===== src/rtl/rr_lock_arb_pkg.sv =====
// rtl/rr_lock_arb_pkg.sv - shared types, defaults and helpers for rr_lock_arbiter
package rr_lock_arb_pkg;

    typedef enum logic {
        IDLE = 1'b0,
        BUSY = 1'b1
    } state_t;

    localparam int DEF_SIZE     = 4;
    localparam int DEF_HOLD_CYC = 16;
    localparam int MAX_SIZE     = 64;

    // Binary index of a one-hot vector; callers zero-extend narrower vectors.
    function automatic logic [31:0] onehot_to_idx(input logic [MAX_SIZE-1:0] vec);
        logic [31:0] idx;
        idx = '0;
        for (int i = 0; i < MAX_SIZE; i++) begin
            if (vec[i]) begin
                idx = idx | 32'(i);
            end
        end
        return idx;
    endfunction

endpackage


===== src/rtl/prio_pick_msb.sv =====
// rtl/prio_pick_msb.sv - combinational one-hot pick of the highest set bit
module prio_pick_msb #(
    parameter int SIZE = 4
) (
    input  logic [SIZE-1:0] vec,
    output logic [SIZE-1:0] onehot
);

    // Ascending scan: the last (highest) set bit overwrites any lower pick.
    always_comb begin
        onehot = '0;
        for (int i = 0; i < SIZE; i++) begin
            if (vec[i]) begin
                onehot    = '0;
                onehot[i] = 1'b1;
            end
        end
    end

endmodule


===== src/rtl/rr_lock_arbiter.sv =====
// rtl/rr_lock_arbiter.sv - registered round-robin arbiter with grant locking
// Optional forced release after HOLD_CYC busy cycles: RR_LOCK_ARB_HOLD_TIMEOUT_EN
module rr_lock_arbiter
    import rr_lock_arb_pkg::*;
#(
    parameter int SIZE     = DEF_SIZE,
    parameter int HOLD_CYC = DEF_HOLD_CYC,
    parameter int ID_W     = $clog2(SIZE)
) (
    input  logic            clk,
    input  logic            rst,
    input  logic [SIZE-1:0] req,
    input  logic            ready,
    input  logic            last,
    output logic [SIZE-1:0] gnt,
    output logic            gnt_valid,
    output logic [ID_W-1:0] gnt_id,
    output logic            timeout
);

    if (SIZE < 2 || SIZE > MAX_SIZE || HOLD_CYC < 1) begin : g_param_check
        $error("rr_lock_arbiter: unsupported SIZE or HOLD_CYC");
    end

    state_t          state_q, state_d;
    logic [ID_W-1:0] ptr_q, ptr_d;
    logic [SIZE-1:0] gnt_q, gnt_d;
    logic [ID_W-1:0] gnt_id_q, gnt_id_d;
    logic            valid_q, valid_d;

    logic [SIZE-1:0] mask, masked, pick_m, pick_r, winner;
    logic [ID_W-1:0] win_idx;
    logic            rel_beat;
    logic            hold_hit;

    // Bits strictly below ptr get first chance, so the last winner ranks lowest.
    always_comb begin
        mask = '0;
        for (int i = 0; i < SIZE; i++) begin
            mask[i] = (i < int'(ptr_q));
        end
    end

    assign masked = req & mask;

    prio_pick_msb #(.SIZE(SIZE)) u_pick_masked (.vec(masked), .onehot(pick_m));
    prio_pick_msb #(.SIZE(SIZE)) u_pick_raw    (.vec(req),    .onehot(pick_r));

    assign winner   = (|masked) ? pick_m : pick_r;
    assign win_idx  = ID_W'(onehot_to_idx(MAX_SIZE'(winner)));
    assign rel_beat = ready & last;

`ifdef RR_LOCK_ARB_HOLD_TIMEOUT_EN
    localparam int CW = $clog2(HOLD_CYC + 1);
    logic [CW-1:0] hold_cnt;
    logic          timeout_q;

    // Held at zero while idle, so every BUSY entry starts counting from 0.
    always_ff @(posedge clk) begin
        if (rst) begin
            hold_cnt  <= '0;
            timeout_q <= 1'b0;
        end else begin
            hold_cnt  <= (state_q == IDLE) ? '0 : hold_cnt + 1'b1;
            timeout_q <= (state_q == BUSY) && !rel_beat && hold_hit;
        end
    end

    assign hold_hit = (state_q == BUSY) && (hold_cnt == CW'(HOLD_CYC - 1));
    assign timeout  = timeout_q;
`else
    assign hold_hit = 1'b0;
    assign timeout  = 1'b0;
`endif

    always_ff @(posedge clk) begin
        if (rst) begin
            state_q  <= IDLE;
            ptr_q    <= '0;
            gnt_q    <= '0;
            gnt_id_q <= '0;
            valid_q  <= 1'b0;
        end else begin
            state_q  <= state_d;
            ptr_q    <= ptr_d;
            gnt_q    <= gnt_d;
            gnt_id_q <= gnt_id_d;
            valid_q  <= valid_d;
        end
    end

    always_comb begin
        state_d = state_q;
        case (state_q)
            IDLE: if (|req) state_d = BUSY;
            BUSY: if (rel_beat || hold_hit) state_d = IDLE;
            default: state_d = IDLE;
        endcase
    end

    // Any release leaves ptr alone; a forced release thus keeps the owner lowest.
    always_comb begin
        gnt_d    = '0;
        gnt_id_d = '0;
        valid_d  = 1'b0;
        ptr_d    = ptr_q;
        case (state_q)
            IDLE: begin
                if (|req) begin
                    gnt_d    = winner;
                    gnt_id_d = win_idx;
                    valid_d  = 1'b1;
                    ptr_d    = win_idx;
                end
            end
            BUSY: begin
                if (!(rel_beat || hold_hit)) begin
                    gnt_d    = gnt_q;
                    gnt_id_d = gnt_id_q;
                    valid_d  = 1'b1;
                end
            end
            default: ;
        endcase
    end

    assign gnt       = gnt_q;
    assign gnt_id    = gnt_id_q;
    assign gnt_valid = valid_q;

endmodule


===== config.mk =====
export PLATFORM = asap7
export DESIGN_NAME = rr_lock_arbiter
export DESIGN_NICKNAME = d
export VERILOG_FILES = /design/src/rtl/rr_lock_arb_pkg.sv /design/src/rtl/prio_pick_msb.sv /design/src/rtl/rr_lock_arbiter.sv
export SDC_FILE = /design/constraint.sdc
export NUM_CORES = 1
export LEC_CHECK = 0
export BUFFER_PORTS_ARGS = -buffer_cell BUFx2_ASAP7_75t_R
export CAP_MARGIN = 20
export CORE_ASPECT_RATIO = 1.2
export CORE_MARGIN = 1
export CORE_UTILIZATION = 30
export CORNER = TC
export DETAILED_ROUTE_END_ITERATION = 10
export GPL_TIMING_DRIVEN = 0
export PLACE_DENSITY = 0.48
export SYNTH_ARGS = -nofsm -noshare
export SYNTH_HDL_FRONTEND = slang
export SYNTH_SLANG_ARGS = --single-unit
export TNS_END_PERCENT = 10

===== constraint.sdc =====
# times in ps, capacitances in fF
create_clock -name clk -period 250 [get_ports clk]
set_input_delay 12.5 -clock clk [delete_from_list [all_inputs] [get_ports clk]]
set_output_delay 12.5 -clock clk [all_outputs]
set_load 2 [all_outputs]

Yosys cells after proc, flatten, opt, wreduce, memory -nomap -nowiden
Index checks and enable logic that the tools add are counted.
{"block": "totals", "wordCells": 35, "out_inout_bits": 8, "input_bits": 8, "register_bits": 9}
{"block": "op_classes", "n_eq_ne": 1, "n_lt_le_gt_ge": 3, "mux": 21, "bitwise": 3, "reduce_logical": 3}
{"cell": "$mux W4", "n": 5}
{"cell": "$mux W2", "n": 6}
{"cell": "$pmux W4 S2", "n": 1}
{"cell": "$reduce_or A4 Y1", "n": 2}
{"cell": "$mux W3", "n": 2}
{"cell": "$mux W1", "n": 5}
{"cell": "$and A4 B3 Y4", "n": 1}
{"cell": "$lt A1 B2 Y1 const A", "n": 2}
{"cell": "$pmux W2 S2", "n": 1}
{"cell": "$lt A2 B2 Y1 const A", "n": 1}
{"cell": "$ne A2 B1 Y1 const B", "n": 1}
{"cell": "$pmux W1 S2", "n": 1}
{"cell": "$reduce_and A2 Y1", "n": 1}
{"cell": "$and A1 B1 Y1", "n": 1}
{"cell": "$not A1 Y1", "n": 1}

Logic depth before layout (Yosys ltp)
Gate-level depths: netlist of run 1.
{"block": "logic_depth", "word_depth": 12, "ltp_mapped": 4, "depth_no_buf": 4}

Modules after synthesis
Synthesis of run 1 repeated with hierarchy kept, for this count alone.
{"block": "unflattened", "hier_cells": 76, "hier_area_um2": 8.325}
{"mod": "rr_lock_arbiter", "instances": 1, "cells_per_inst": 62, "area_each_um2": 7.275}
{"mod": "prio_pick_msb", "instances": 2, "cells_per_inst": 7, "area_each_um2": 0.525}

Least setup slack after synthesis of run 1
Ideal clock, no wire load.
{"block": "synth_timing", "kind": "register to register", "from": "reg ptr_q[1]", "to": "reg gnt_id_q[1], in the netlist gnt_id[1]", "stages_incl_launch_ff": 5, "slack_ps": 42.5, "arrival_ps": 186.8, "setup_time_ps": 20.7, "period_less_slack_ps": 207.5, "path_buffers": 0, "cell_sequence": "DFFHQNx1 INVx1 OA211x2 OR4x1 AOI21x1"}
{"block": "synth_via", "elab_chain_len": 9, "word_cells_on_any_way": 12, "cone_classes": "3 x order compare; 7 x mux; 1 x bitwise; 1 x reduce/logical"}
{"element": "start: declaration", "line_no": "rr_lock_arbiter.sv:26", "text": "logic [ID_W-1:0] ptr_q, ptr_d;"}
{"element": "start signal: assignment", "line_no": "rr_lock_arbiter.sv:85", "text": "ptr_q <= ptr_d;"}
{"element": "$lt A2 B2 Y1", "line_no": "rr_lock_arbiter.sv:40", "text": "mask[i] = (i < int'(ptr_q));"}
{"element": "$and A4 B3 Y4 *", "line_no": "rr_lock_arbiter.sv:44", "text": "assign masked = req & mask;"}
{"element": "$mux W3", "line_no": "prio_pick_msb.sv:13", "text": "if (vec[i]) begin"}
{"element": "$mux W4", "line_no": "prio_pick_msb.sv:13"}
{"element": "$mux W4 *", "line_no": "rr_lock_arbiter.sv:49", "text": "assign winner = (|masked) ? pick_m : pick_r;"}
{"element": "$mux W2", "line_no": "rr_lock_arb_pkg.sv:18", "text": "if (vec[i]) begin"}
{"element": "$mux W2 *", "line_no": "rr_lock_arb_pkg.sv:18"}
{"element": "$mux W2 *", "line_no": "rr_lock_arbiter.sv:109", "text": "if (|req) begin"}
{"element": "$pmux W2 S2 *", "line_no": "rr_lock_arbiter.sv:107", "text": "case (state_q)"}
{"element": "end signal: assignment", "line_no": "rr_lock_arbiter.sv:87", "text": "gnt_id_q <= gnt_id_d;"}
{"element": "end: declaration", "line_no": "rr_lock_arbiter.sv:28", "text": "logic [ID_W-1:0] gnt_id_q, gnt_id_d;"}
Mark *: on every way between the ends. The rest lies on a longest branch, timed or not.
A chain may end at the register's enable or synchronous reset.

Final worst setup path of run 1
{"block": "layout_timing", "from": "reg ptr_q[1]", "to": "reg ptr_q[1]"}
{"block": "layout_via", "elab_chain_len": 7, "word_cells_on_any_way": 10, "cone_classes": "3 x order compare; 5 x mux; 1 x bitwise; 1 x reduce/logical"}
{"element": "$lt A2 B2 Y1", "line_no": "rr_lock_arbiter.sv:40"}
{"element": "$and A4 B3 Y4 *", "line_no": "rr_lock_arbiter.sv:44"}
{"element": "$mux W3", "line_no": "prio_pick_msb.sv:13"}
{"element": "$mux W4", "line_no": "prio_pick_msb.sv:13"}
{"element": "$mux W4 *", "line_no": "rr_lock_arbiter.sv:49"}
{"element": "$mux W2", "line_no": "rr_lock_arb_pkg.sv:18"}
{"element": "$mux W2 *", "line_no": "rr_lock_arb_pkg.sv:18"}
Marks and branches as above.

==> out/results.ini, run 1 <==
[timing]
period_minus_slack_ps = 218
worst_pin_slew_ps = 72.8
finClkSkew_ps = 2.22
hold_viol_final = 0
rsz0062_at_grt = false
whs_ps = 3.35
fmax_ghz = 4.59
finalSetupViolations = 0
fin_crit_sh_pct = 87.1
fin_ws_ps = 32.1
slew_viol_final = 0
fin_setup_tns_ps = 0
slew_headroom_pct = 77.2

[die]
die-area_sq_um = 49.2
start_util_pct = 30.7
die_w_um = 6.57
io_pins = 16
die-height_um = 7.49
rows = 20
core_sq_um = 24.5

[cts]
cts_made_buffers = 3
insertion_delay_ps = 38
clockBufferDepth = 2
h-tree-depth = 1
cts_tree = done
clkTransAtPathRegs_ps = 18
postCtsSetupBuffers = 0
cts-root-buf = BUFx2
cts_resized = 0
clock_sinks = 9

[power_and_ir_drop]
p_int_mw = 0.0797
ir_worst_vdd_mv = 3.41
combPwrFrac_pct = 26.8
p_sw_mw = 0.0333
sw_frac_of_total_pct = 29.5
p_leak_nw = 7.63
p_per_area_nw_per_um2 = 11200
power_frac_seq_pct = 46.1
p_clk_share_pct = 27.1

[global_route]
grt_pass1_vias = 541
grt.overflow.total = 0
grt_usage_pct = 3.83
grt_pass1_wl_um = 232
grt_max_degree = 9

[routing]
vias = 576
m3WireLength_um = 66
antenna_left = 0
wl_m2_um = 53
viasPerCell = 4.72
drcViolationCount = 0
avgRoutedWirePerCell_um = 1.14
drt-total-wl_um = 139
drt-initial-drc-count = 6
first_pass_iters = 2
routed-wl-m4_um = 8

[min_path]
hold_class = input port to flop

[yosys]
yosys_warnings = 1
synth_seq_cells = 9
syn_inst = 63
ys_types = 19
synth_fp_nets = 71
ys_seq_area_share_pct = 34.9
netlist_area_sq_um = 7.52
syn_area_per_cell_sq_um = 0.119

[critical_path]
cp-end-kind = flop
r2r_slack_ps = 32
required_ps = 278
path_cells = INVx1 -> OA211x2 -> OR4x1 -> AOI21x1
crit_path_max_fanout = 8
critPathLaunchType = flop
crit_arrival_ps = 246
cp_slowest_cell = DFFHQNx1
path_class = flop to flop
max_stage_delay_ps = 74

[finish]
layout.nets = 91
fillers = 156
ff_latch_area_sq_um = 2.62
area_delta_synth_final_pct = 33.9
final_cell_mix = 20 x BUFx2, 14 x INVx1, 9 x DFFHQNx1, 7 x OA21x2
multiInputGateArea_sq_um = 4.17
num_antenna_cells = 0
drive_above_1_share_pct = 50.0
final_common_cell = BUFx2

[placement]
gp_congestion = 0.474
port_buffers = 14
pre_cts_slack_ps = 27.2
hpwl_um = 114

[job]
max_cap_violations = 0

[run_status]
status = complete, no violations

per-stage QoR:
step / util, % / std cells / power (mW) / instance area, sq um
final: 41.1 / 122 / 0.113 / 10.1
after CTS: 41.1 / 122 / 0.114 / 10.1
after global placement: 39.6 / 117 / 0.0840 / 9.71
after detailed placement: 39.6 / 117 / 0.0840 / 9.71
after floorplan: - / 63 / 0.0752 / 7.52
after global routing: 41.1 / 122 / 0.117 / 10.1
worst paths after layout:
kind,startpoint,to,cells past startpoint
min reg2reg,gnt[2],gnt[2],2
max,ptr_q[1],ptr_q[1],4
max reg2reg,ptr_q[1],ptr_q[1],4
min,rst,gnt_id[1],3
critical path, delay by kind of cell, from the launching register on:
kind,cells,cell delay (ps)
and+or+nand+nor,1,47
buffers and inverters,1,28
DFF,1,74
AOI/OAI and AO/OA,2,58
power groups by stage:
stage	registers (mW)	logic, mW	clock network (mW)
4_1_cts	0.0521	0.0307	0.0313
3_5_place_dp	0.0535	0.0305	0
3_3_place_gp	0.0536	0.0303	0
6_report	0.0520	0.0303	0.0306
5_1_grt	0.0523	0.0321	0.0329
2_1_floorplan	0.0528	0.0224	0
kinds of logic (layout without fill, tap and decap cells):
family,count (synthesis),after routing,share of synthesized area (%)
buffers and inverters,15,34,9.11
AO/OA/AOI/OAI,23,23,37.8
flip-flops,9,9,34.9
other,1,1,0.581
AND/OR/NAND/NOR,15,15,17.6
sequential cells by signal, summed over array words and instances, names as in the netlist:
signal / flops
ptr_q: 2
gnt: 4
gnt_id: 2
gnt_valid: 1
Yosys cell counts, drive strengths merged:
master / instances / area share, %
NOR2: 2 / 2.3
AO32: 1 / 1.6
INV: 14 / 8.1
OA211: 5 / 7.8
AO221: 1 / 1.9
AOI211: 1 / 2.3
OR2: 3 / 3.5
OA21: 7 / 9.5
TIELO: 1 / 0.58
AND3: 2 / 2.3
OA31: 2 / 5.8
AOI21: 5 / 7.8
NAND2: 2 / 2.3
OR3: 1 / 1.2
BUF: 1 / 0.97
AND2: 4 / 4.7
AO21: 1 / 1.2
OR4: 1 / 1.4
DFFHQN: 9 / 35
repair_timing:
item	CTS	global route
endpoints found under the hold margin	2	0
endpoints found under the setup margin	0	0
hold buffers	1	0
metal layers:
layer | up-vias | track usage (%) | part of all wire [%]
M4 | 14 | 1.39 | 5.8
M1 | 249 | - | -
M3 | 23 | 7.12 | 47
M6 | 0 | 0 | 0
M7 | - | 0 | 0
M2 | 290 | 7.43 | 38
M5 | 0 | 2.96 | 7.9
cell type report:
cell class | count | share of cell area (%)
tap | 40 | 11.6
buffer | 1 | 0.724
clock buffer | 4 | 2.89
inverter | 14 | 6.08
tie | 1 | 0.434
multi-input combinational | 38 | 41.4
sequential | 9 | 26.0
timing repair buffer | 15 | 10.9
No activity file was read; power rests on OpenSTA's default activity.
==> run 2: changes to the inputs <==
==> constraint.sdc (replaced) <==
# times in ps, capacitances in fF
create_clock -name clk -period 250 [get_ports clk]
set_input_delay 50 -clock clk [delete_from_list [all_inputs] [get_ports clk]]
set_output_delay 50 -clock clk [all_outputs]
set_load 2 [all_outputs]
==> out/results.ini, run 2 (synthesis results as in run 1) <==
[run_status]
status = complete, no violations

[finish]
area_delta_synth_final_pct = 33.0
fillers = 157  ; +0.64%
num_antenna_cells = 0  ; unchanged
layout.nets = 90  ; -1.1%
stdcell_count = 121  ; -0.82%
drive_above_1_share_pct = 49.4  ; -0.62 points
final_cell_mix = 19 x BUFx2, 14 x INVx1, 9 x DFFHQNx1, 7 x OA21x2
final_common_cell = BUFx2
ff_latch_area_sq_um = 2.62  ; unchanged
largest_reg_flops = 4  ; unchanged
multiInputGateArea_sq_um = 4.17  ; unchanged

[die]
rows = 20  ; unchanged
die_w_um = 6.57  ; unchanged
die-height_um = 7.49  ; unchanged
die-area_sq_um = 49.2  ; unchanged
io_pins = 16  ; unchanged
core_sq_um = 24.5  ; unchanged
start_util_pct = 30.7  ; unchanged

[placement]
gp_congestion = 0.474  ; unchanged
port_buffers = 14  ; unchanged
dp.cells = 117  ; unchanged
hpwl_um = 114  ; unchanged

[power_and_ir_drop]
sw_frac_of_total_pct = 29.5  ; about the same
p_sw_mw = 0.0332  ; -0.17%
p_per_area_nw_per_um2 = 11300  ; +0.51%
p_int_mw = 0.0795  ; -0.24%
power_frac_seq_pct = 46.2  ; about the same
combPwrFrac_pct = 26.6  ; -0.2 points
p_leak_nw = 7.57  ; -0.89%
p_clk_share_pct = 27.2  ; about the same
ir_worst_vdd_mv = 3.41  ; -0.18%

[timing]
rsz0062_at_grt = false
period_minus_slack_ps = 218  ; +0.190 ps
hold_viol_final = 0  ; unchanged
fmax_ghz = 4.59  ; about the same
worst_pin_slew_ps = 72.6  ; -0.193 ps
fin_setup_tns_ps = 0  ; unchanged
finalSetupViolations = 0  ; unchanged
finClkSkew_ps = 2.22  ; -0.00563 ps
fin_crit_sh_pct = 87.2  ; about the same
slew_viol_final = 0  ; unchanged
slew_headroom_pct = 77.3  ; about the same

[global_route]
grt_usage_pct = 3.80  ; -0.029 points
grt_max_degree = 9  ; unchanged
grt.overflow.total = 0  ; unchanged
grt_pass1_wl_um = 230  ; -0.86%
grt_pass1_vias = 535  ; -1.1%

[critical_path]
crit_arrival_ps = 246  ; about the same
reg2reg_from = ptr_q[1]
cp-end-kind = flop
startpoint = ptr_q[1]
required_ps = 278  ; about the same
path_class = flop to flop
critPathLaunchType = flop
crit_path_max_fanout = 8  ; unchanged

[cts]
postCtsSetupBuffers = 0  ; unchanged
cts_made_buffers = 3  ; unchanged
clockBufferDepth = 2  ; unchanged
h-tree-depth = 1  ; unchanged
ctsHoldBuffers = 0  ; -1
clkTransAtPathRegs_ps = 18  ; about the same
insertion_delay_ps = 38  ; about the same
cts_resized = 0  ; unchanged
clock_sinks = 9  ; unchanged
cts_tree = done
cts-root-buf = BUFx2

[min_path]
hold_class = input port to flop
worstHoldStart = rst

[routing]
first_pass_iters = 3  ; +1
drt-total-wl_um = 138  ; -0.72%
avgRoutedWirePerCell_um = 1.14  ; +0.10%
drt-initial-drc-count = 6  ; unchanged
vias = 557  ; -3.3%
drcViolationCount = 0  ; unchanged
antenna_left = 0  ; unchanged
viasPerCell = 4.60  ; -2.5%

[job]
max_cap_violations = 0  ; unchanged

run 2: cell types whose count changed in the layout (fill, tap and decap cells not counted):
cell / delta
BUFx2: -1
run 2: through the flow:
stage / area (sq um) / worst slack [ps] / hold WS [ps] / power (mW) / util, %
after detailed placement: 9.71 / 27.2 / 67.9 / 0.0840 / 39.6
final: 10.0 / 32.0 / 26.1 / 0.113 / 40.8
after global routing: 10.0 / 23.3 / 24.8 / 0.117 / 40.8
after CTS: 10.0 / 30.6 / 25.3 / 0.114 / 40.8
after floorplan: 7.52 / 42.5 / 44.7 / 0.0752 / -
after global placement: 9.71 / 24.2 / 66.7 / 0.0840 / 39.6
run 2: metal layers:
layer	vias up	routed length [um]	global-route usage (%)
M1	247	-	-
M4	14	7	1.39
M5	0	11	2.96
M3	19	65	7.05
M6	0	0	0
M7	-	0	0
M2	277	54	7.35
run 2: final timing paths:
path / end / slack, ps / cells after the start
worst max-delay path: ptr_q[1] / 32 / 4
worst min-delay path: gnt_id[1] / 26 / 2
worst max register to register: ptr_q[1] / 32 / 4
worst min register to register: gnt[2] / 68 / 2
run 2: worst max-delay path, cell delays in order, from the launching register on:
cell      delay [ps]
DFFHQNx1          74
INVx1             28
OA211x2           44
OR4x1             47
AOI21x1           14
run 2: area by class of cell:
cell class                      instances  share of cell area (%)
Buffer                                  1                   0.729
Clock buffer                            4                    2.92
Inverter                               14                    6.12
Multi-Input combinational cell         38                    41.7
Sequential cell                         9                    26.2
Tap cell                               40                    11.7
Tie cell                                1                   0.437
Timing Repair Buffer                   14                    10.2
run 2: power by group through the flow:
stage	sequential (mW)	combinational [mW]	clock, mW
after CTS	0.0521	0.0305	0.0313
after global placement	0.0536	0.0303	0
after global routing	0.0523	0.0318	0.0329
final	0.0521	0.0300	0.0306
after floorplan	0.0528	0.0224	0
after detailed placement	0.0535	0.0305	0
==> run 3: changes to the inputs <==
--- a/config.mk
+++ b/config.mk
@@ -5,15 +5,16 @@
 export SDC_FILE = /design/constraint.sdc
 export NUM_CORES = 1
 export LEC_CHECK = 0
-export BUFFER_PORTS_ARGS = -buffer_cell BUFx2_ASAP7_75t_R
+export ABC_AREA = 1
 export CAP_MARGIN = 20
 export CORE_ASPECT_RATIO = 1.2
 export CORE_MARGIN = 1
 export CORE_UTILIZATION = 30
 export CORNER = TC
 export DETAILED_ROUTE_END_ITERATION = 10
+export DONT_BUFFER_PORTS = 1
 export GPL_TIMING_DRIVEN = 0
-export PLACE_DENSITY = 0.48
+export PLACE_DENSITY = 0.42
 export SYNTH_ARGS = -nofsm -noshare
 export SYNTH_HDL_FRONTEND = slang
 export SYNTH_SLANG_ARGS = --single-unit
==> out/results.ini, run 3 <==
[run_status]
status = complete, no violations

[die]
rows = 20  ; unchanged
io_pins = 16  ; unchanged
core_sq_um = 25.1  ; +2.4%
die_w_um = 6.72  ; +2.2%
start_util_pct = 31.9  ; +1.2 points
die-height_um = 7.66  ; +2.3%
die-area_sq_um = 51.4  ; +4.6%

[critical_path]
cp-end-kind = flop
path_class = flop to flop
crit_arrival_ps = 218  ; -28 ps
startpoint = ptr_q[1]
crit_path_max_fanout = 4  ; -4
reg2reg_from = ptr_q[1]
required_ps = 277  ; -2 ps
critPathLaunchType = flop

[global_route]
grt.overflow.total = 0  ; unchanged
grt_pass1_vias = 533  ; -0.37%
grt_pass1_wl_um = 232  ; +0.87%
grt_max_degree = 9  ; unchanged
grt_usage_pct = 3.81  ; +0.0089 points

[routing]
viasPerCell = 4.50  ; -2.2%
first_pass_iters = 2  ; -1
drt-total-wl_um = 135  ; -2.2%
vias = 504  ; -9.5%
antenna_left = 0  ; unchanged
drcViolationCount = 0  ; unchanged
avgRoutedWirePerCell_um = 1.21  ; +5.7%
drt-initial-drc-count = 11  ; +5

[power_and_ir_drop]
p_int_mw = 0.0750  ; -5.6%
combPwrFrac_pct = 26.8  ; +0.2 points
power_frac_seq_pct = 44.7  ; -1.5 points
p_leak_nw = 6.98  ; -7.8%
total_power_mw = 0.112  ; -0.67%
ir_worst_vdd_mv = 2.66  ; -22%
p_per_area_nw_per_um2 = 11800  ; +5.0%
p_clk_share_pct = 28.4  ; +1.2 points
p_sw_mw = 0.0369  ; +11%
sw_frac_of_total_pct = 33.0  ; +3.5 points

[yosys]
syn_area_per_cell_sq_um = 0.118  ; -1.4%
synth_fp_nets = 76  ; +7.0%
ys_seq_area_share_pct = 32.8  ; -2.1 points
yosys_warnings = 1  ; unchanged
netlist_area_sq_um = 8.00  ; +6.4%
synthTopCellsByArea = DFFHQNx1 33%, AOI21x1 16%, NAND2x1 14%
ys.flop_type = DFFHQNx1
synth-async-reset-ratio_pct = 0  ; unchanged
synth_common_cells = 13 x NAND2x1, 11 x AOI21x1, 11 x INVx1
ys_types = 18  ; -1
synth_most_common_cell = NAND2x1
syn_inst = 68  ; +7.9%
synth_top_cell_by_area = DFFHQNx1
netlist.area_leader.share_pct = 32.8  ; -2.1 points
synth_seq_cells = 9  ; unchanged

[finish]
post-route-cell-area_sq_um = 9.46  ; -5.4%
final_cell_mix = 13 x NAND2x1, 11 x INVx1, 11 x AOI21x1, 9 x DFFHQNx1, 6 x BUFx2
num_antenna_cells = 0  ; unchanged
area_delta_synth_final_pct = 18.2
final_common_cell = NAND2x1
fillers = 136  ; -13%
layout.nets = 81  ; -10%
largest_reg_flops = 4  ; unchanged
drive_above_1_share_pct = 22.2  ; -27 points

[cts]
postCtsSetupBuffers = 0  ; unchanged
clock_sinks = 9  ; unchanged
cts-root-buf = BUFx2
clockBufferDepth = 2  ; unchanged
cts_tree = done
h-tree-depth = 1  ; unchanged
ctsHoldBuffers = 0  ; unchanged
cts_made_buffers = 3  ; unchanged
cts_resized = 0  ; unchanged
clkTransAtPathRegs_ps = 19  ; about the same
insertion_delay_ps = 39  ; about the same

[job]
max_cap_violations = 0  ; unchanged

[placement]
pre_cts_slack_ps = 53.7  ; +26.5 ps
port_buffers = 0  ; -14
hpwl_um = 115  ; +0.79%
place_area_sq_um = 9.17  ; -5.6%
gp_congestion = 0.462  ; -2.4%

[min_path]
worstHoldStart = req[0]
hold_class = input port to flop

[timing]
fin_crit_sh_pct = 76.7  ; -10 points
fin_setup_tns_ps = 0  ; unchanged
finClkSkew_ps = 2.00  ; -0.217 ps
fmax_ghz = 5.21  ; +14%
finalSetupViolations = 0  ; unchanged
hold_viol_final = 0  ; unchanged
worst_pin_slew_ps = 69.5  ; -3.08 ps
fin_ws_ps = 58.2  ; +26.2 ps
slew_viol_final = 0  ; unchanged
period_minus_slack_ps = 192  ; -26.2 ps
slew_headroom_pct = 78.3  ; +0.96 points
rsz0062_at_grt = false

[run 3: cell count changes after synthesis, sizes merged, moves of 2 or more]
cell,change
NAND2,+12
AOI21,+6
OA21,-5
OA211,-5
OAI21,+5
OR2,-3
BUF,+2
OA31,-2
[run 3: cells by family after synthesis]
family	after synthesis	synth area share, %
and+or+nand+nor	23	26.8
AOI/OAI and AO/OA	18	25.9
buffers and inverters	17	14.0
DFF	9	32.8
other	1	0.546
[run 3: worst max-delay path: stages, from the launching register on]
cell      delay (ps)
DFFHQNx1          67
INVx3             20
NAND2x2           16
OAI21x1           17
NOR3x1            24
AOI21x1           19
AOI21x1           14
[run 3: power groups by stage]
stage	registers (mW)	logic (mW)	clock network, mW
6_report	0.0501	0.0300	0.0318
3_5_place_dp	0.0516	0.0306	0
2_1_floorplan	0.0515	0.0281	0
4_1_cts	0.0501	0.0307	0.0326
5_1_grt	0.0502	0.0322	0.0344
3_3_place_gp	0.0516	0.0306	0
[run 3: metrics by stage]
| step | hold slack (ps) | utilization [%] | std cells |
|---|---|---|---|
| after floorplan | 71.6 | - | 68 |
| after global placement | 73.1 | 36.6 | 108 |
| after detailed placement | 73.9 | 36.6 | 108 |
| after CTS | 28.5 | 37.7 | 112 |
| after global routing | 28.0 | 37.7 | 112 |
| final | 29.1 | 37.7 | 112 |
[run 3: metal layers]
layer	GRT usage (%)	routed length [um]	up-vias
M2	7.08	46	253
M5	2.49	9	0
M4	2.12	14	13
M1	-	-	213
M3	7.14	64	25
M6	0	0	0
M7	0	0	-
[run 3: cell type report]
cell class / instances / area, sq um / share of cell area [%]
Sequential cell: 9 / 2.62 / 27.7
Multi-Input combinational cell: 41 / 4.21 / 44.5
Clock buffer: 4 / 0.292 / 3.08
Tap cell: 40 / 1.17 / 12.3
Inverter: 14 / 0.714 / 7.55
Buffer: 3 / 0.408 / 4.31
Tie cell: 1 / 0.0437 / 0.462
[run 3: path summary, 6_finish.rpt]
check                           endpoint  slack [ps]  depth (start not counted)
worst max register to register  ptr_q[0]          58                          6
worst min register to register    gnt[2]          80                          3
worst min-delay path              gnt[0]          29                          3
worst max-delay path            ptr_q[0]          58                          6
